This design was run with a modified .lib file in place of the original IHP SG13G2 PDK's. Gate delays, capacitances and power were changed (see the excerpt below), so these are not the results of the original IHP SG13G2. The PDK's .lef, .gds and wire RC files are unchanged.

[src/rtl/input_conditioner.sv]
// rtl/input_conditioner.sv - multi-channel synchronizer, debouncer, edge, long-press and auto-repeat conditioner
//
// Ports:
//   clk         system clock
//   rst         asynchronous active-high reset
//   async_in    [WIDTH] raw asynchronous inputs, active-high
//   level       [WIDTH] debounced level per channel
//   press       [WIDTH] 1-cycle pulse on debounced rise or auto-repeat tick
//   released    [WIDTH] 1-cycle pulse on debounced fall
//   long_press  [WIDTH] 1-cycle pulse once a press has lasted HOLD_SAMPLES ticks
//   repeating   [WIDTH] high while the channel is held with auto-repeat enabled
module input_conditioner #(
  parameter int               WIDTH          = 7,
  parameter int               SYNC_STAGES    = 2,
  parameter int               SAMPLE_PERIOD  = 25000,
  parameter int               SAT_MAX        = 150,
  parameter int               HOLD_SAMPLES   = 40,
  parameter int               REPEAT_SAMPLES = 10,
  parameter logic [WIDTH-1:0] REPEAT_MASK    = {WIDTH{1'b0}}
) (
  input  logic             clk,
  input  logic             rst,
  input  logic [WIDTH-1:0] async_in,
  output logic [WIDTH-1:0] level,
  output logic [WIDTH-1:0] press,
  output logic [WIDTH-1:0] released,
  output logic [WIDTH-1:0] long_press,
  output logic [WIDTH-1:0] repeating
);

  localparam int TW = $clog2(SAMPLE_PERIOD);
  localparam int SW = $clog2(SAT_MAX + 1);
  localparam int HW = $clog2(HOLD_SAMPLES + 1);
  localparam int RW = $clog2(REPEAT_SAMPLES + 1);

  localparam logic [TW-1:0] TICK_LAST = TW'(SAMPLE_PERIOD - 1);
  localparam logic [SW-1:0] SAT_TOP   = SW'(SAT_MAX);
  localparam logic [HW-1:0] HOLD_LAST = HW'(HOLD_SAMPLES - 1);
  localparam logic [RW-1:0] REP_LAST  = RW'(REPEAT_SAMPLES - 1);

  typedef enum logic [1:0] {IDLE, PRESSED, HELD} state_t;

  // Shared sample-tick generator; first tick lands SAMPLE_PERIOD cycles after reset.
  logic [TW-1:0] tick_cnt;
  logic          tick;

  assign tick = (tick_cnt == TICK_LAST);

  always_ff @(posedge clk or posedge rst) begin
    if (rst)       tick_cnt <= '0;
    else if (tick) tick_cnt <= '0;
    else           tick_cnt <= tick_cnt + 1'b1;
  end

  // Synchronizer chain, all channels side by side.
  logic [WIDTH-1:0] sync_q [SYNC_STAGES];
  logic [WIDTH-1:0] s;

  assign s = sync_q[SYNC_STAGES-1];

  always_ff @(posedge clk or posedge rst) begin
    if (rst) begin
      for (int k = 0; k < SYNC_STAGES; k++) sync_q[k] <= '0;
    end else begin
      sync_q[0] <= async_in;
      for (int k = 1; k < SYNC_STAGES; k++) sync_q[k] <= sync_q[k-1];
    end
  end

  for (genvar i = 0; i < WIDTH; i++) begin : g_ch
    logic [SW-1:0] sat;
    logic          prev;
    logic          rise, fall;
    state_t        state, state_d;
    logic [HW-1:0] hc, hc_d;
    logic [RW-1:0] rc, rc_d;
    logic          hold_hit, rep_hit;
    logic          press_q, release_q, long_q;

    // A single low sample clears the count, so only an unbroken run of highs saturates.
    always_ff @(posedge clk or posedge rst) begin
      if (rst) begin
        sat <= '0;
      end else if (tick) begin
        if (!s[i])              sat <= '0;
        else if (sat != SAT_TOP) sat <= sat + 1'b1;
      end
    end

    assign level[i] = (sat == SAT_TOP);
    assign rise     = level[i] & ~prev;
    assign fall     = ~level[i] & prev;

    // A fall overrides any threshold in the same cycle.
    always_comb begin
      state_d  = state;
      hc_d     = hc;
      rc_d     = rc;
      hold_hit = 1'b0;
      rep_hit  = 1'b0;
      if (fall) begin
        state_d = IDLE;
        hc_d    = '0;
        rc_d    = '0;
      end else begin
        case (state)
          IDLE: begin
            if (rise) begin
              state_d = PRESSED;
              hc_d    = '0;
            end
          end
          PRESSED: begin
            if (tick) begin
              if (hc == HOLD_LAST) begin
                hold_hit = 1'b1;
                state_d  = HELD;
                rc_d     = '0;
              end else begin
                hc_d = hc + 1'b1;
              end
            end
          end
          HELD: begin
            if (REPEAT_MASK[i] && tick) begin
              if (rc == REP_LAST) begin
                rep_hit = 1'b1;
                rc_d    = '0;
              end else begin
                rc_d = rc + 1'b1;
              end
            end
          end
          default: state_d = IDLE;
        endcase
      end
    end

    always_ff @(posedge clk or posedge rst) begin
      if (rst) begin
        state     <= IDLE;
        hc        <= '0;
        rc        <= '0;
        prev      <= 1'b0;
        press_q   <= 1'b0;
        release_q <= 1'b0;
        long_q    <= 1'b0;
      end else begin
        state     <= state_d;
        hc        <= hc_d;
        rc        <= rc_d;
        prev      <= level[i];
        press_q   <= rise | rep_hit;
        release_q <= fall;
        long_q    <= hold_hit;
      end
    end

    assign press[i]      = press_q;
    assign released[i]   = release_q;
    assign long_press[i] = long_q;
    assign repeating[i]  = (state == HELD) & REPEAT_MASK[i];
  end

endmodule
[config.mk]
export PLATFORM = ihp-sg13g2
export DESIGN_NAME = input_conditioner
export DESIGN_NICKNAME = d
export VERILOG_FILES = /design/src/rtl/input_conditioner.sv
export SDC_FILE = /design/constraint.sdc
export NUM_CORES = 1
export LEC_CHECK = 0
export BUFFER_PORTS_ARGS = -buffer_cell sg13g2_buf_4
export CAP_MARGIN = 20
export CORE_UTILIZATION = 65
export CTS_CLUSTER_DIAMETER = 100
export CTS_CLUSTER_SIZE = 5
export DETAILED_ROUTE_END_ITERATION = 10
export LIB_FILES = /design/modified/sg13g2_stdcell_typ_1p20V_25C.lib
export PLACE_DENSITY = 0.9
export SLEW_MARGIN = 20
export SYNTH_ARGS = -nofsm -noshare
export SYNTH_HDL_FRONTEND = slang
export SYNTH_SLANG_ARGS = --single-unit
[constraint.sdc]
create_clock -name clk -period 11.65 [get_ports clk]
set_clock_uncertainty 0.2 [all_clocks]
set_input_delay 2.33 -clock clk [delete_from_list [all_inputs] [get_ports clk]]
set_output_delay 2.33 -clock clk [all_outputs]
set_load 0.005 [all_outputs]
[ihp-sg13g2_excerpts/config.mk]
# Some lines of ihp-sg13g2/config.mk
# A value set with ?= is a default, which the design's own settings replace.
export DONT_USE_CELLS += \
sg13g2_lgcp_1 \
sg13g2_sighold \
sg13g2_slgcp_1 \
sg13g2_dfrbp_2
export IO_PLACER_V ?= Metal2
export IO_PLACER_H ?= Metal3
export CORE_MARGIN ?= 17.5
export PLACE_DENSITY ?= 0.65
export MIN_ROUTING_LAYER    ?= Metal2
export MAX_ROUTING_LAYER    ?= Metal5
[ihp-sg13g2_excerpts/tech.lef]
# Some lines of ihp-sg13g2/lef/sg13g2_tech.lef
LAYER Metal2
  TYPE ROUTING ;
  DIRECTION VERTICAL ;
  PITCH 0.48 ;
  WIDTH 0.20 ;
END Metal2
LAYER Metal3
  TYPE ROUTING ;
  DIRECTION HORIZONTAL ;
  PITCH 0.42 ;
  WIDTH 0.20 ;
END Metal3
LAYER Metal4
  TYPE ROUTING ;
  DIRECTION VERTICAL ;
  PITCH 0.48 ;
  WIDTH 0.20 ;
END Metal4
LAYER Metal5
  TYPE ROUTING ;
  DIRECTION HORIZONTAL ;
  PITCH 0.42 ;
  WIDTH 0.20 ;
END Metal5
# Some lines of ihp-sg13g2/lef/sg13g2_stdcell.lef
SITE CoreSite
  CLASS CORE ;
  SIZE 0.48 BY 3.78 ;
END CoreSite
[ihp-sg13g2_excerpts/setRC.tcl]
# Some lines of ihp-sg13g2/setRC.tcl
# kohm/um and pF/um, for estimates until the routed wires are extracted.
set_layer_rc -layer Metal2 -resistance 2.53519E-03 -capacitance 1.69121E-04
set_layer_rc -layer Metal3 -resistance 1.54329E-03 -capacitance 1.82832E-04
set_layer_rc -layer Metal4 -resistance 6.31424E-04 -capacitance 1.66454E-04
set_layer_rc -layer Metal5 -resistance 6.84051E-04 -capacitance 8.57431E-05
set_wire_rc -signal -resistance 2.07259E-03 -capacitance 1.73072E-04
set_wire_rc -clock -resistance 2.48603E-03 -capacitance 1.44812E-04
[ihp-sg13g2_excerpts/modified/cells.lib]
/* modified .lib (not the original values) */
/* Excerpt of the modified library that the flow read. Cells: for some kinds of gate, the type with
   the most instances after synthesis of run 1. It also covers part of the worst setup path after
   synthesis of run 1. Some of that path's arcs have their delay table, with only the index points
   near the path's slews and loads. The other tables are samples, cut to their first index points.
   Other cells, attributes and tables are omitted. */
/* /design/modified/sg13g2_stdcell_typ_1p20V_25C.lib (modified) */
library (sg13g2_stdcell_typ_1p20V_25C) {
  delay_model : table_lookup;
  capacitive_load_unit (1,pf);
  leakage_power_unit : "1pW";
  time_unit : "1ns";
  voltage_unit : "1V";
  nom_voltage : 1.2;
  power_lut_template (POWER_7x7ds1) {
    variable_1 : input_transition_time;
    variable_2 : total_output_net_capacitance;
  }
  lu_table_template (TIMING_DELAY_7x7ds1) {
    variable_1 : input_net_transition;
    variable_2 : total_output_net_capacitance;
  }
  power_lut_template (passive_POWER_7x1ds1) {
    variable_1 : input_transition_time;
  }
  cell (sg13g2_a21o_1) {
    area : 12.7008;
    cell_leakage_power : 142.466;
    pin (X) {
      direction : "output";
      function : "((A1*A2)+B1)";
      timing () {
        related_pin : "A1";
        timing_sense : positive_unate;
        timing_type : combinational;
        cell_rise (TIMING_DELAY_7x7ds1) {
          index_1 ("0.0186, 0.0966");
          index_2 ("0.001, 0.0234");
          values ( \
            "0.119538, 0.224161", \
            "0.172632, 0.277439" \
          );
        }
      }
      internal_power () {
        related_pin : "B1";
        rise_power (POWER_7x7ds1) {
          index_1 ("0.0186, 0.0966");
          index_2 ("0.001, 0.0234");
          values ( \
            "0.00534284, 0.00569859", \
            "0.00503848, 0.0053404" \
          );
        }
      }
    }
    pin (A1) {
      direction : "input";
      capacitance : 0.00250017;
      rise_capacitance : 0.00249318;
      fall_capacitance : 0.00250717;
    }
    pin (A2) {
      direction : "input";
      capacitance : 0.00258275;
      rise_capacitance : 0.00262328;
      fall_capacitance : 0.00254222;
    }
    pin (B1) {
      direction : "input";
      capacitance : 0.0024211;
      rise_capacitance : 0.00248028;
      fall_capacitance : 0.00236193;
    }
  }
  cell (sg13g2_and2_1) {
    area : 9.072;
    cell_leakage_power : 82.566;
    pin (X) {
      direction : "output";
      function : "(A*B)";
      timing () {
        related_pin : "A";
        timing_sense : positive_unate;
        timing_type : combinational;
        cell_rise (TIMING_DELAY_7x7ds1) {
          index_1 ("0.0186, 0.0966, 0.174");
          index_2 ("0.001, 0.0234, 0.039");
          values ( \
            "0.0682864, 0.139134, 0.184149", \
            "0.101442, 0.173292, 0.218228", \
            "0.123199, 0.195901, 0.241069" \
          );
        }
      }
    }
    pin (A) {
      direction : "input";
      capacitance : 0.00277139;
      rise_capacitance : 0.00277336;
      fall_capacitance : 0.00276941;
    }
    pin (B) {
      direction : "input";
      capacitance : 0.00276437;
      rise_capacitance : 0.00282256;
      fall_capacitance : 0.00270619;
    }
  }
  cell (sg13g2_buf_1) {
    area : 7.2576;
    cell_leakage_power : 62.8807;
    pin (X) {
      direction : "output";
      function : "A";
      timing () {
        related_pin : "A";
        timing_sense : positive_unate;
        timing_type : combinational;
        cell_rise (TIMING_DELAY_7x7ds1) {
          index_1 ("0.0186, 0.0966, 0.174");
          index_2 ("0.001, 0.0234");
          values ( \
            "0.0462218, 0.107243", \
            "0.0771661, 0.138782", \
            "0.0965228, 0.158824" \
          );
        }
      }
    }
    pin (A) {
      direction : "input";
      capacitance : 0.00228602;
      rise_capacitance : 0.00231566;
      fall_capacitance : 0.00225639;
    }
  }
  cell (sg13g2_dfrbpq_1) {
    area : 48.9888;
    cell_leakage_power : 515.621;
    pin (Q) {
      direction : "output";
      function : "IQ";
      timing () {
        related_pin : "CLK";
        timing_sense : non_unate;
        timing_type : rising_edge;
        cell_rise (TIMING_DELAY_7x7ds1) {
          index_1 ("0.0186, 0.0966");
          index_2 ("0.001, 0.0234, 0.039");
          values ( \
            "0.186011, 0.263652, 0.315198", \
            "0.230721, 0.309045, 0.360729" \
          );
        }
      }
    }
    pin (CLK) {
      direction : "input";
      capacitance : 0.00254811;
      rise_capacitance : 0.0027318;
      fall_capacitance : 0.00233379;
      internal_power () {
        rise_power (passive_POWER_7x1ds1) {
          index_1 ("0.0186, 0.0966, 0.174");
          values ( \
            "0.0118201, 0.0114067, 0.011435" \
          );
        }
      }
    }
    pin (D) {
      direction : "input";
      capacitance : 0.00130605;
      rise_capacitance : 0.00129677;
      fall_capacitance : 0.00131534;
    }
    pin (RESET_B) {
      direction : "input";
      capacitance : 0.00467973;
      rise_capacitance : 0.00468886;
      fall_capacitance : 0.00467211;
    }
    ff (IQ,IQN) {
      clear : "RESET_B'";
      clocked_on : "CLK";
      next_state : "D";
    }
  }
  cell (sg13g2_inv_1) {
    area : 5.4432;
    cell_leakage_power : 28.3514;
    pin (Y) {
      direction : "output";
      function : "!(A)";
      timing () {
        related_pin : "A";
        timing_sense : negative_unate;
        timing_type : combinational;
        cell_rise (TIMING_DELAY_7x7ds1) {
          index_1 ("0.0186, 0.0966");
          index_2 ("0.001, 0.0234, 0.039");
          values ( \
            "0.0322866, 0.133288, 0.201175", \
            "0.0625384, 0.199985, 0.270577" \
          );
        }
      }
    }
    pin (A) {
      direction : "input";
      capacitance : 0.00372769;
      rise_capacitance : 0.00379496;
      fall_capacitance : 0.00366042;
    }
  }
  cell (sg13g2_mux2_1) {
    area : 18.144;
    cell_leakage_power : 221.705;
    pin (X) {
      direction : "output";
      function : "(!S*A0)+(S*A1)";
      timing () {
        related_pin : "A0";
        timing_sense : positive_unate;
        timing_type : combinational;
        cell_rise (TIMING_DELAY_7x7ds1) {
          index_1 ("0.0186, 0.0966");
          index_2 ("0.001, 0.0234");
          values ( \
            "0.087094, 0.164946", \
            "0.126244, 0.204463" \
          );
        }
      }
    }
    pin (A0) {
      direction : "input";
      capacitance : 0.0035313;
      rise_capacitance : 0.00358522;
      fall_capacitance : 0.00347736;
    }
    pin (A1) {
      direction : "input";
      capacitance : 0.00366345;
      rise_capacitance : 0.00371716;
      fall_capacitance : 0.00360975;
    }
    pin (S) {
      direction : "input";
      capacitance : 0.00641389;
      rise_capacitance : 0.00647267;
      fall_capacitance : 0.00635512;
    }
  }
  cell (sg13g2_nand3_1) {
    area : 9.072;
    cell_leakage_power : 58.4138;
    pin (Y) {
      direction : "output";
      function : "!(A*B*C)";
    }
    pin (A) {
      direction : "input";
      capacitance : 0.00287977;
      rise_capacitance : 0.00291574;
      fall_capacitance : 0.0028438;
    }
    pin (B) {
      direction : "input";
      capacitance : 0.00300949;
      rise_capacitance : 0.00311491;
      fall_capacitance : 0.00290407;
    }
    pin (C) {
      direction : "input";
      capacitance : 0.00297917;
      rise_capacitance : 0.00310025;
      fall_capacitance : 0.00285809;
    }
  }
  cell (sg13g2_nand4_1) {
    area : 10.8864;
    pin (Y) {
      direction : "output";
      function : "!(A*B*C*D)";
      timing () {
        related_pin : "B";
        timing_sense : negative_unate;
        timing_type : combinational;
        cell_fall (TIMING_DELAY_7x7ds1) {
          index_1 ("0.0186, 0.0966");
          index_2 ("0.001, 0.0234, 0.039");
          values ( \
            "0.0683743, 0.23923, 0.356671", \
            "0.0932203, 0.269976, 0.387993" \
          );
        }
      }
    }
    pin (A) {
      direction : "input";
      capacitance : 0.00287103;
      rise_capacitance : 0.00290247;
      fall_capacitance : 0.00283958;
    }
    pin (B) {
      direction : "input";
      capacitance : 0.00301034;
      rise_capacitance : 0.00310698;
      fall_capacitance : 0.00291369;
    }
    pin (C) {
      direction : "input";
      capacitance : 0.00302907;
      rise_capacitance : 0.00313842;
      fall_capacitance : 0.00291972;
    }
    pin (D) {
      direction : "input";
      capacitance : 0.00299934;
      rise_capacitance : 0.00312127;
      fall_capacitance : 0.00287742;
    }
  }
  cell (sg13g2_nor2_1) {
    area : 7.2576;
    cell_leakage_power : 73.8019;
    pin (Y) {
      direction : "output";
      function : "!(A+B)";
    }
    pin (A) {
      direction : "input";
      capacitance : 0.00374004;
      rise_capacitance : 0.00370498;
      fall_capacitance : 0.00377509;
    }
    pin (B) {
      direction : "input";
      capacitance : 0.00359044;
      rise_capacitance : 0.00368111;
      fall_capacitance : 0.00349977;
    }
  }
  cell (sg13g2_nor2b_1) {
    area : 9.072;
    pin (Y) {
      direction : "output";
      function : "!(A+!B_N)";
      timing () {
        related_pin : "B_N";
        timing_sense : positive_unate;
        timing_type : combinational;
        cell_rise (TIMING_DELAY_7x7ds1) {
          index_1 ("0.0186, 0.0966");
          index_2 ("0.001, 0.0234");
          values ( \
            "0.0668583, 0.188975", \
            "0.098049, 0.220396" \
          );
        }
      }
    }
    pin (A) {
      direction : "input";
      capacitance : 0.00359588;
      rise_capacitance : 0.00368678;
      fall_capacitance : 0.00350498;
    }
    pin (B_N) {
      direction : "input";
      capacitance : 0.00278709;
      rise_capacitance : 0.00282424;
      fall_capacitance : 0.00274996;
    }
  }
  cell (sg13g2_o21ai_1) {
    area : 9.072;
    cell_leakage_power : 58.2544;
    pin (Y) {
      direction : "output";
      function : "!((A1+A2)*B1)";
      timing () {
        related_pin : "A1";
        timing_sense : negative_unate;
        timing_type : combinational;
        cell_rise (TIMING_DELAY_7x7ds1) {
          index_1 ("0.0186, 0.0966");
          index_2 ("0.001, 0.0234, 0.039");
          values ( \
            "0.082215, 0.275061, 0.40711", \
            "0.117278, 0.314919, 0.447317" \
          );
        }
      }
      internal_power () {
        related_pin : "B1";
        rise_power (POWER_7x7ds1) {
          index_1 ("0.0186, 0.0966");
          index_2 ("0.001, 0.0234");
          values ( \
            "0.00144996, 0.00188966", \
            "0.00131865, 0.00168758" \
          );
        }
      }
    }
    pin (A1) {
      direction : "input";
      capacitance : 0.00404586;
      rise_capacitance : 0.00415702;
      fall_capacitance : 0.0039347;
    }
    pin (A2) {
      direction : "input";
      capacitance : 0.00400872;
      rise_capacitance : 0.00423305;
      fall_capacitance : 0.00378439;
    }
    pin (B1) {
      direction : "input";
      capacitance : 0.00385156;
      rise_capacitance : 0.00395954;
      fall_capacitance : 0.00374357;
    }
  }
  cell (sg13g2_or4_1) {
    area : 14.5152;
    cell_leakage_power : 84.3941;
    pin (X) {
      direction : "output";
      function : "(A+B+C+D)";
      timing () {
        related_pin : "A";
        timing_sense : positive_unate;
        timing_type : combinational;
        cell_rise (TIMING_DELAY_7x7ds1) {
          index_1 ("0.0186, 0.0966");
          index_2 ("0.001, 0.0234, 0.039");
          values ( \
            "0.070252, 0.142679, 0.188631", \
            "0.115055, 0.187323, 0.233291" \
          );
        }
      }
    }
    pin (A) {
      direction : "input";
      capacitance : 0.00279488;
      rise_capacitance : 0.0028091;
      fall_capacitance : 0.00278065;
    }
    pin (B) {
      direction : "input";
      capacitance : 0.00269692;
      rise_capacitance : 0.00273483;
      fall_capacitance : 0.00265902;
    }
    pin (C) {
      direction : "input";
      capacitance : 0.00266154;
      rise_capacitance : 0.0027166;
      fall_capacitance : 0.00260649;
    }
    pin (D) {
      direction : "input";
      capacitance : 0.00257287;
      rise_capacitance : 0.0026855;
      fall_capacitance : 0.00246025;
    }
  }
  cell (sg13g2_tielo) {
    area : 7.2576;
    cell_leakage_power : 50.9062;
    pin (L_LO) {
      direction : "output";
      function : "0";
    }
  }
  cell (sg13g2_xnor2_1) {
    area : 14.5152;
    cell_leakage_power : 126.599;
    pin (Y) {
      direction : "output";
      function : "!(A^B)";
      timing () {
        related_pin : "A";
        timing_sense : non_unate;
        timing_type : combinational;
        cell_rise (TIMING_DELAY_7x7ds1) {
          index_1 ("0.0186, 0.0966, 0.174");
          index_2 ("0.001, 0.0234, 0.039");
          values ( \
            "0.0598357, 0.205057, 0.303982", \
            "0.0901316, 0.240441, 0.339767", \
            "0.108952, 0.271004, 0.371187" \
          );
        }
      }
    }
    pin (A) {
      direction : "input";
      capacitance : 0.00511583;
      rise_capacitance : 0.00514603;
      fall_capacitance : 0.00508563;
    }
    pin (B) {
      direction : "input";
      capacitance : 0.00463036;
      rise_capacitance : 0.00464975;
      fall_capacitance : 0.00461098;
    }
  }
}
(results with the modified .lib)
; After elaboration in Yosys (flattened, before gate mapping)
; Index checks and enable logic that the tools add are counted.
[classes]
n_addsub = 15
mul = 0
n_div = 0
order_cmp = 0
eq_ne = 78
shift = 0
mux = 113
n_bitwise = 28
n_reduce_logical = 35
[op_table]
columns = cell, count
row1 = two-way mux 6 bit, 28
row2 = two-way mux 8 bit, 14
row3 = "inequality test 3 bit, second input constant", 28
row4 = case mux 6 bit (2 select lines), 7
row5 = "adder 8 x 1 -> 8 bit, second input constant", 7
row6 = "== test 8 bit, second input constant", 7
row7 = two-way mux 2 bit, 28
row8 = "inequality test 8 bit, second input constant", 7
row9 = AND reduction 4 bit, 14
row10 = "adder 6 x 1 -> 6 bit, second input constant", 7
row11 = "== test 6 bit, second input constant", 7
row12 = case mux 2 bit (3 select lines), 7
row13 = two-way mux 1 bit, 28
row14 = nonzero test 3 bit, 7
row15 = "adder 15 x 1 -> 15 bit, second input constant", 1
row16 = "== test 15 bit, second input constant", 1
row17 = two-way mux 15 bit, 1
row18 = bitwise AND 1 bit, 14
row19 = "== test 2 x 1 -> 1 bit, second input constant", 7
row20 = "== test 2 bit, second input constant", 7
row21 = zero test 2 bit, 7
row22 = "inequality test 2 x 1 -> 1 bit, second input constant", 7
row23 = "inequality test 2 bit, second input constant", 7
row24 = NOT 1 bit, 14
row25 = AND reduction 2 bit, 7
[totals]
ff_bits = 169
latchBits = 0
ramBits = 0
romBits = 0
wordCells = 321
memories = 0

; Longest topological paths before layout
; Gate-level depths: netlist of run 1.
[logic_depth]
word_depth = 5
depth_mapped = 9
ltp_nobuf = 6

; Least setup slack after synthesis of run 1
; No wires, ideal clock.
[synth_path]
path_kind = register to output
from = reg g_ch[4].sat[4]
to = out level[4]
arrival_ns = 0.759
required_ns = 9.120
path_slack_ns = 8.361
stages_incl_launch_ff = 6
path_buffers = 2
cell_sequence = dfrbpq_1 > buf_1 > nor2b_1 > nand4_1 > buf_2 > inv_1
[synth_between]
elab_chain_cells = 1
[synth_lines]
columns = element, line_no
row1 = "start, declared", 71  ; logic [SW-1:0] sat;
row2 = "start signal, assigned", 86  ; else if (sat != SAT_TOP) sat <= sat + 1'b1;
row3 = == test 8 bit, 90  ; assign level[i] = (sat == SAT_TOP);
row4 = "end, declared", 24  ; output logic [WIDTH-1:0] level,
; Every way passes these cells.

; Worst setup path in the final report of run 1
[layout_path]
from = reg g_ch[1].sat[1]
to = out level[1]
[layout_between]
elab_chain_cells = 1
[layout_lines]
columns = element, line_no
row1 = "start, declared", 71
row2 = "start signal, assigned", 86
row3 = == test 8 bit, 90
; Every way passes these cells.

; The excerpt's cells in the synthesized netlist of run 1
[synth_cell_usage]
columns = cell_type, count, area_um2
row1 = dfrbpq_1, 169, 8279.1
row2 = o21ai_1, 84, 762.0
row3 = buf_1, 78, 566.1
row4 = a21o_1, 64, 812.9
row5 = nand3_1, 59, 535.2
row6 = nor2_1, 58, 420.9
row7 = inv_1, 45, 244.9
row8 = nand4_1, 26, 283.0
row9 = nor2b_1, 22, 199.6
row10 = and2_1, 21, 190.5
row11 = or4_1, 19, 275.8
row12 = xnor2_1, 10, 145.2
row13 = mux2_1, 7, 127.0
row14 = tielo, 1, 7.3
row15 = types not in the excerpt (23), 311, 3125.9
row16 = total, 974, 15975.5

; Slew, load and delay along the worst setup path after synthesis of run 1
; No wires, ideal clock.
[synth_path_start]
path_kind = register to output
launch_clk_at_ns = 0.0000
[synth_arcs]
columns = cell_type, arc, edges, input_slew_ns, load_pF, arc_delay_ns
row1 = dfrbpq_1, CLK -> Q, rise -> rise, 0.0000, 0.0023, 0.1799
row2 = buf_1, A -> X, rise -> rise, 0.0264, 0.0177, 0.0948
row3 = nor2b_1, B_N -> Y, rise -> rise, 0.0754, 0.0031, 0.1011
row4 = nand4_1, B -> Y, rise -> fall, 0.0481, 0.0117, 0.1602
row5 = buf_2, A -> X, fall -> fall, 0.1575, 0.0309, 0.1470
row6 = inv_1, A -> Y, fall -> rise, 0.0579, 0.0063, 0.0758
[synth_path_end]
arrival_ns = 0.7587
required_ns = 9.1200
path_slack_ns = 8.3613

(results with the modified .lib)
==> results of run 1 <==
metrics by stage:
stage	std cells	hold WS (ns)	util [%]	area, µm²	setup WS, ns
after floorplan	980	0.01910	-	16020	4.611
after global placement	964	0.02050	66.15	16040	7.693
after detailed placement	964	0.01990	66.15	16040	7.677
after CTS	1022	0.02776	72.69	17630	7.614
after global routing	1022	0.03149	72.69	17630	7.489
final	1022	0.02680	72.69	17630	7.612
per-layer routing:
layer | vias to the layer above | track usage, %
Metal2 | 3269 | 26.08
Metal5 | - | 0
Metal3 | 226 | 14.42
Metal1 | 3558 | -
Metal4 | 5 | 0.1333
state kept, by name, summed over array words and instances (netlist names):
register / count
g_ch.hc: 42
g_ch.long_q: 7
g_ch.state: 14
sync_q: 7
g_ch.release_q: 7
tick_cnt: 15
g_ch.sat: 56
s: 7
g_ch.press_q: 7
g_ch.prev: 7
area by class of cell:
class,count,area (µm²)
clock buffer,58,1586
fill,996,6623
inverter,46,252.2
multi-input combinational,655,6568
sequential,169,8279
tie,7,50.80
timing repair buffer,87,892.7
power groups by stage:
stage | combinational, mW | sequential (mW) | clock (mW)
floorplan | 0.00789 | 0.857 | 0
global placement | 0.0125 | 0.848 | 0
detailed placement | 0.0127 | 0.848 | 0
CTS | 0.0129 | 0.842 | 0.668
global route | 0.0144 | 0.841 | 0.693
finish | 0.0129 | 0.842 | 0.664
synthesized netlist by cell type:
| cell | count | share of area (%) |
|---|---|---|
| nand3b_1 | 7 | 0.56 |
| mux2_1 | 7 | 0.80 |
| or4_1 | 19 | 1.7 |
| buf_4 | 6 | 0.55 |
| nor3_2 | 1 | 0.10 |
| nor2_2 | 3 | 0.20 |
| buf_8 | 3 | 0.44 |
| nor2b_1 | 22 | 1.2 |
| nand2_2 | 1 | 0.068 |
| dfrbpq_1 | 169 | 52 |
| and2_1 | 21 | 1.2 |
| tielo | 1 | 0.045 |
| xnor2_1 | 10 | 0.91 |
| nand2b_1 | 53 | 3.0 |
| nand3_1 | 59 | 3.4 |
| nand4_1 | 26 | 1.8 |
| o21ai_1 | 84 | 4.8 |
| and3_1 | 11 | 0.87 |
| a22oi_1 | 8 | 0.54 |
| or2_1 | 5 | 0.28 |
| nor4_1 | 10 | 0.68 |
| a221oi_1 | 3 | 0.27 |
| a21oi_1 | 48 | 2.7 |
| a21o_1 | 64 | 5.1 |
| buf_1 | 78 | 3.5 |
| or3_1 | 7 | 0.56 |
| xor2_1 | 6 | 0.55 |
| nand2b_2 | 1 | 0.091 |
| nand2_1 | 58 | 2.6 |
| nor2_1 | 58 | 2.6 |
| inv_2 | 1 | 0.045 |
| nor3_1 | 46 | 2.6 |
| buf_2 | 16 | 0.91 |
| inv_1 | 45 | 1.5 |
| a21oi_2 | 1 | 0.091 |
| nor4_2 | 7 | 0.95 |
| and4_1 | 9 | 0.82 |
cells by family after synthesis:
logic type / after synthesis / share of synthesized area, %
AOI/OAI and AO/OA: 208 / 13.49
other: 1 / 0.04543
xor gates and xnor gates: 16 / 1.454
and+or+nand+nor: 424 / 25.37
buffers and inverters: 149 / 7.019
DFF: 169 / 51.82
muxes: 7 / 0.7950
final timing paths:
check	startpoint	to	slack (ns)	depth (start not counted)
setup reg to reg	tick_cnt[0]	g_ch[0].sat[6]	9.18	7
hold / removal	sync_q[12]	s[5]	0.03	0
setup / recovery	g_ch[1].sat[1]	level[1]	7.61	4
min in group asynchronous	rst	sync_q[9]	2.19	2
max in group asynchronous	rst	g_ch[0].hc[5]	8.03	7
hold reg to reg	sync_q[12]	s[5]	0.03	0
critical path, delay by kind of cell (launching register included):
family,cells,cell delay [ns]
buffers and inverters,2,0.37
flip-flops,1,0.27
AND/OR/NAND/NOR,2,0.53
==> reports/metrics.yaml, run 1 <==
outcome:
  status: "complete, but fails checks"
  violations: "max-fanout violations"
synthesis:
  synth-seq-cells: 169
  syn_avg_cell_area_um2: 16.40
  synth_cell_types: 37
  syn_inst: 974
  netlist_area_um2: 15980
  yosysWarnings: 1
  yosysSeqAreaShare_pct: 51.82
worst_setup_path:
  endpoint_kind: "primary output"
  cp.arrival_ns: 1.51
  slowest_delay_ns: 0.38
  worstPathMaxFanout: 7
  worst_ep_required_time_ns: 9.12
  path_cells: "nor2b_1, nand4_1, inv_2, buf_4"
  cp_slowest_cell: "nand4_1"
  crit_path_start_kind: "flip-flop"
  path_class: "flip-flop to primary output"
hold_path:
  hold_class: "flip-flop to flip-flop"
die:
  die_h_um: 191.8
  initial_core_util_pct: 65.88
  nWellTaps: 0
  io_pins: 44
  die_area_um2: 36780
  die-width_um: 191.8
  coreArea_um2: 24250
  fp-row-count: 41
clock_network:
  numCtsBuffers: 49
  clkLatencyLatePin_ns: 0.34
  cts.clk_slew.worst_paths_ns: 0.02
  clockBufferDepth: 3
  cts_root_buffer: "buf_8"
  cts_hold_buf: 0
  cts_num_sinks: 169
  cts_max_level: 5
  cts_setup_buffers: 0
  cts_tree: "built"
  cts_resized: 0
sta:
  fmax_ghz: 0.2476
  timing.setup.tns_ns: 0
  relSlewSlack_pct: 76.69
  hold_viol_final: 0
  setup_violations: 0
  min_period_ns: 4.038
  tightest_slew_ns: 0.5844
  finalMaxSlewViolations: 0
  grt_setup_unrepaired: "no"
  drv_fanout: 1
  post-route-period-util_pct: 34.67
pwr:
  power.total_mw: 1.519
  switchingPower_mw: 0.1941
  pwr-share-seq_pct: 55.4
  pwr-share-clk_pct: 43.7
  ir_drop_v: 0.002265
  p_comb_share_pct: 0.8
  switching_share_pct: 12.78
  power.internal_mw: 1.324
  power.density_nw_per_um2: 86.15
  p_leak_nw: 453.4
grt:
  grt_pass1_wl_um: 43050
  antenna_found_initial: 0
  grt-ovfl-total: 0
  grt_use_total_pct: 9.845
  grt_max_degree: 17
  grt_pass1_vias: 6821
placed_design:
  numPortBuffers: 36
  dp_hpwl_um: 17890
  gp_congestion: 0.4694
route:
  initialDrtViolationCount: 483
  wl_metal2_um: 14220
  drc: 0
  drtAntennaViolNets: 0
  wl_per_cell_um: 26.03
  drt-pass1-iter-count: 5
  viasPerCell: 6.906
  route.metal3.wl_um: 11010
  vias: 7058
  wl_metal4_um: 1341
  top_layer: "Metal5"
  wirelength_um: 26610
cells_and_area:
  syn2layout_area_growth_pct: 10.35
  layout_commonest_cell: "dfrbpq_1"
  diodes: 0
  mostFrequentLayoutCells: "169 x dfrbpq_1, 84 x o21ai_1, 64 x a21o_1"
  final_nets: 1024
  final_layout_size_suffix_gt1_share_pct: 10.67
flow_run:
  cap_violations: 0
No activity file was read; power rests on OpenSTA's default activity.
==> run 2, diff against run 1 <==
--- a/config.mk
+++ b/config.mk
@@ -5,14 +5,15 @@
 export SDC_FILE = /design/constraint.sdc
 export NUM_CORES = 1
 export LEC_CHECK = 0
+export ABC_AREA = 1
 export BUFFER_PORTS_ARGS = -buffer_cell sg13g2_buf_4
 export CAP_MARGIN = 20
-export CORE_UTILIZATION = 65
+export CORE_UTILIZATION = 60
 export CTS_CLUSTER_DIAMETER = 100
 export CTS_CLUSTER_SIZE = 5
 export DETAILED_ROUTE_END_ITERATION = 10
 export LIB_FILES = /design/modified/sg13g2_stdcell_typ_1p20V_25C.lib
-export PLACE_DENSITY = 0.9
+export PLACE_DENSITY = 0.84
 export SLEW_MARGIN = 20
 export SYNTH_ARGS = -nofsm -noshare
 export SYNTH_HDL_FRONTEND = slang
==> constraint.sdc (replaced) <==
create_clock -name clk -period 4.2 [get_ports clk]
set_clock_uncertainty 0.2 [all_clocks]
set_input_delay 0.84 -clock clk [delete_from_list [all_inputs] [get_ports clk]]
set_output_delay 0.84 -clock clk [all_outputs]
set_load 0.005 [all_outputs]
(results with the modified .lib)
==> reports/metrics.yaml, run 2 <==
sta:
  fmax_ghz: 0.4442
  finalMaxSlewViolations: 0  # unchanged
  post-route-period-util_pct: 53.60
  grt_setup_unrepaired: "no"
  min_period_ns: 2.251
  timing.setup.tns_ns: 0  # unchanged
  relSlewSlack_pct: 84.91  # +8.2 points
  setup_violations: 0  # unchanged
  tightest_slew_ns: 0.3784  # -0.2060 ns
  drv_fanout: 1  # unchanged
  hold_viol_final: 0  # unchanged
route:
  drtAntennaViolNets: 0  # unchanged
  wl_metal2_um: 12320  # -13%
  drc: 0  # unchanged
  vias: 6241  # -12%
  route.metal3.wl_um: 8733  # -21%
  wirelength_um: 21560  # -19%
  wl_metal4_um: 497  # -63%
  drt-pass1-iter-count: 4  # -1
  wl_per_cell_um: 19.87  # -24%
  top_layer: "Metal5"
  viasPerCell: 5.752  # -17%
  initialDrtViolationCount: 357  # -26%
die:
  die_h_um: 194.6  # +1.5%
  die_area_um2: 37860  # +2.9%
  die-width_um: 194.6  # +1.5%
  initial_core_util_pct: 62.04  # -3.8 points
  coreArea_um2: 24620  # +1.5%
  fp-row-count: 41  # unchanged
  io_pins: 44  # unchanged
  nWellTaps: 0  # unchanged
clock_network:
  cts_tree: "built"
  clkLatencyLatePin_ns: 0.35  # about the same
  cts_max_level: 5  # unchanged
  cts.clk_slew.worst_paths_ns: 0.03  # about the same
  numCtsBuffers: 49  # unchanged
  cts_root_buffer: "buf_8"
  clockBufferDepth: 3  # unchanged
  cts_hold_buf: 0  # unchanged
  cts_num_sinks: 169  # unchanged
  cts_setup_buffers: 0  # unchanged
  cts_resized: 0  # unchanged
cells_and_area:
  largest_reg_flops: 56  # unchanged
  final_nets: 1087  # +6.2%
  seq_area_um2: 8279  # unchanged
  fillCellCount: 1100  # +10%
  regMostFlops: "g_ch.sat"
  mostFrequentLayoutCells: "169 x dfrbpq_1, 153 x nand2_1, 143 x nor2_1"
  multi_input_area_um2: 5846  # -11%
  post-route-util_pct: 70.30  # -2.4 points
  layout_commonest_cell: "dfrbpq_1"
  diodes: 0  # unchanged
  largestRegisters: "g_ch.sat (56), g_ch.hc (42), tick_cnt (15)"
  syn2layout_area_growth_pct: 13.30
  final_layout_size_suffix_gt1_share_pct: 15.94  # +5.3 points
pwr:
  power.density_nw_per_um2: 242.6  # +180%
  pwr-share-seq_pct: 55.6  # +0.2 points
  power.internal_mw: 3.671  # +180%
  ir_drop_v: 0.004192  # +85%
  switching_share_pct: 12.57  # -0.21 points
  p_leak_nw: 482.4  # +6.4%
  switchingPower_mw: 0.5280  # +170%
  pwr-share-clk_pct: 43.7  # about the same
  p_comb_share_pct: 0.7  # about the same
synthesis:
  synth_top_area_share_pct: 54.19  # +2.4 points
  syn_avg_cell_area_um2: 15.45  # -5.8%
  yosysWarnings: 1  # unchanged
  netlist_area_um2: 15280  # -4.4%
  synth_cell_types: 34  # -8.1%
  synth_area_leader_cell: "dfrbpq_1"
  yosysMostFrequentCell: "dfrbpq_1"
  synth.area.top_cells: "dfrbpq_1 54%, nand2_1 7.3%, nor2_1 6.8%"
  syn_inst: 989  # +1.5%
  synth-seq-cells: 169  # unchanged
  yosysSeqAreaShare_pct: 54.19  # +2.4 points
  synth_flop_cell: "dfrbpq_1"
  synthTopCellsByCount: "169 x dfrbpq_1, 153 x nand2_1, 143 x nor2_1"
worst_setup_path:
  worst_ep_required_time_ns: 3.16  # -5.96 ns
  crit_path_start_kind: "flip-flop"
  path_class: "flip-flop to primary output"
  cp.arrival_ns: 1.21  # -0.30 ns
  endpoint_kind: "primary output"
  worstPathMaxFanout: 3  # -4
hold_path:
  hold_class: "flip-flop to flip-flop"
outcome:
  status: "complete, but fails checks"
  violations: "max-fanout violations"
grt:
  grt_pass1_vias: 6258  # -8.3%
  grt-ovfl-total: 0  # unchanged
  grt_pass1_wl_um: 36710  # -15%
  antenna_found_initial: 0  # unchanged
  grt_use_total_pct: 7.910  # -1.9 points
  grt_max_degree: 17  # unchanged
flow_run:
  cap_violations: 0  # unchanged
placed_design:
  gp_congestion: 0.4712  # +0.38%
  numPortBuffers: 36  # unchanged
  dp_hpwl_um: 15450  # -14%
## run 2: per-stage QoR
stage	total power [mW]	instances	instance area [µm²]	hold WS [ns]	worst slack, ns
after floorplan	2.377	995	15320	0.01910	0.7483
final	4.200	1085	17310	0.02577	1.949
after CTS	4.219	1085	17310	0.02294	1.904
after global routing	4.295	1085	17310	0.02670	1.690
after global placement	2.381	1027	15720	0.02080	2.043
after detailed placement	2.381	1027	15720	0.02059	1.978
## run 2: worst paths after layout
kind / from / end / slack [ns] / cells past startpoint
worst max-delay path: g_ch[2].sat[2] / level[2] / 1.95 / 5
worst min-delay path: sync_q[7] / s[0] / 0.03 / 0
worst max register to register: tick_cnt[6] / g_ch[0].sat[4] / 1.97 / 12
worst min register to register: sync_q[7] / s[0] / 0.03 / 0
max in group asynchronous: rst / g_ch[3].state[1] / 2.37 / 6
min in group asynchronous: rst / g_ch[0].press_q / 0.58 / 2
## run 2: worst max-delay path: stages, from the launching register on
cell and delay [ns]:
dfrbpq_1 0.25, inv_1 0.13, nor4_1 0.16, nand2b_1 0.13, inv_1 0.10, buf_4 0.10
## run 2: cell families after synthesis
logic type,synth area share [%]
buffers and inverters,7.494
flip-flops,54.19
AND/OR/NAND/NOR,31.33
other,0.04751
AO/OA/AOI/OAI,3.610
XOR/XNOR,3.325
## run 2: final cells by class
cell class	instances	area share (%)
timing repair buffer	74	4.612
inverter	128	4.329
tie	7	0.2935
sequential	169	47.83
clock buffer	58	9.161
multi-input combinational	649	33.77
## run 2: routing by layer
layer,up-vias,GRT usage (%)
Metal2,2723,20.75
Metal4,2,0.2665
Metal1,3410,-
Metal5,-,0
Metal3,106,11.68
## run 2: power by group through the flow
stage	combinational [mW]	clock, mW	sequential, mW
final	0.0291	1.84	2.33
after global routing	0.0326	1.93	2.33
after CTS	0.0296	1.86	2.33
after detailed placement	0.0294	0	2.35
after global placement	0.0291	0	2.35
after floorplan	0.0158	0	2.36
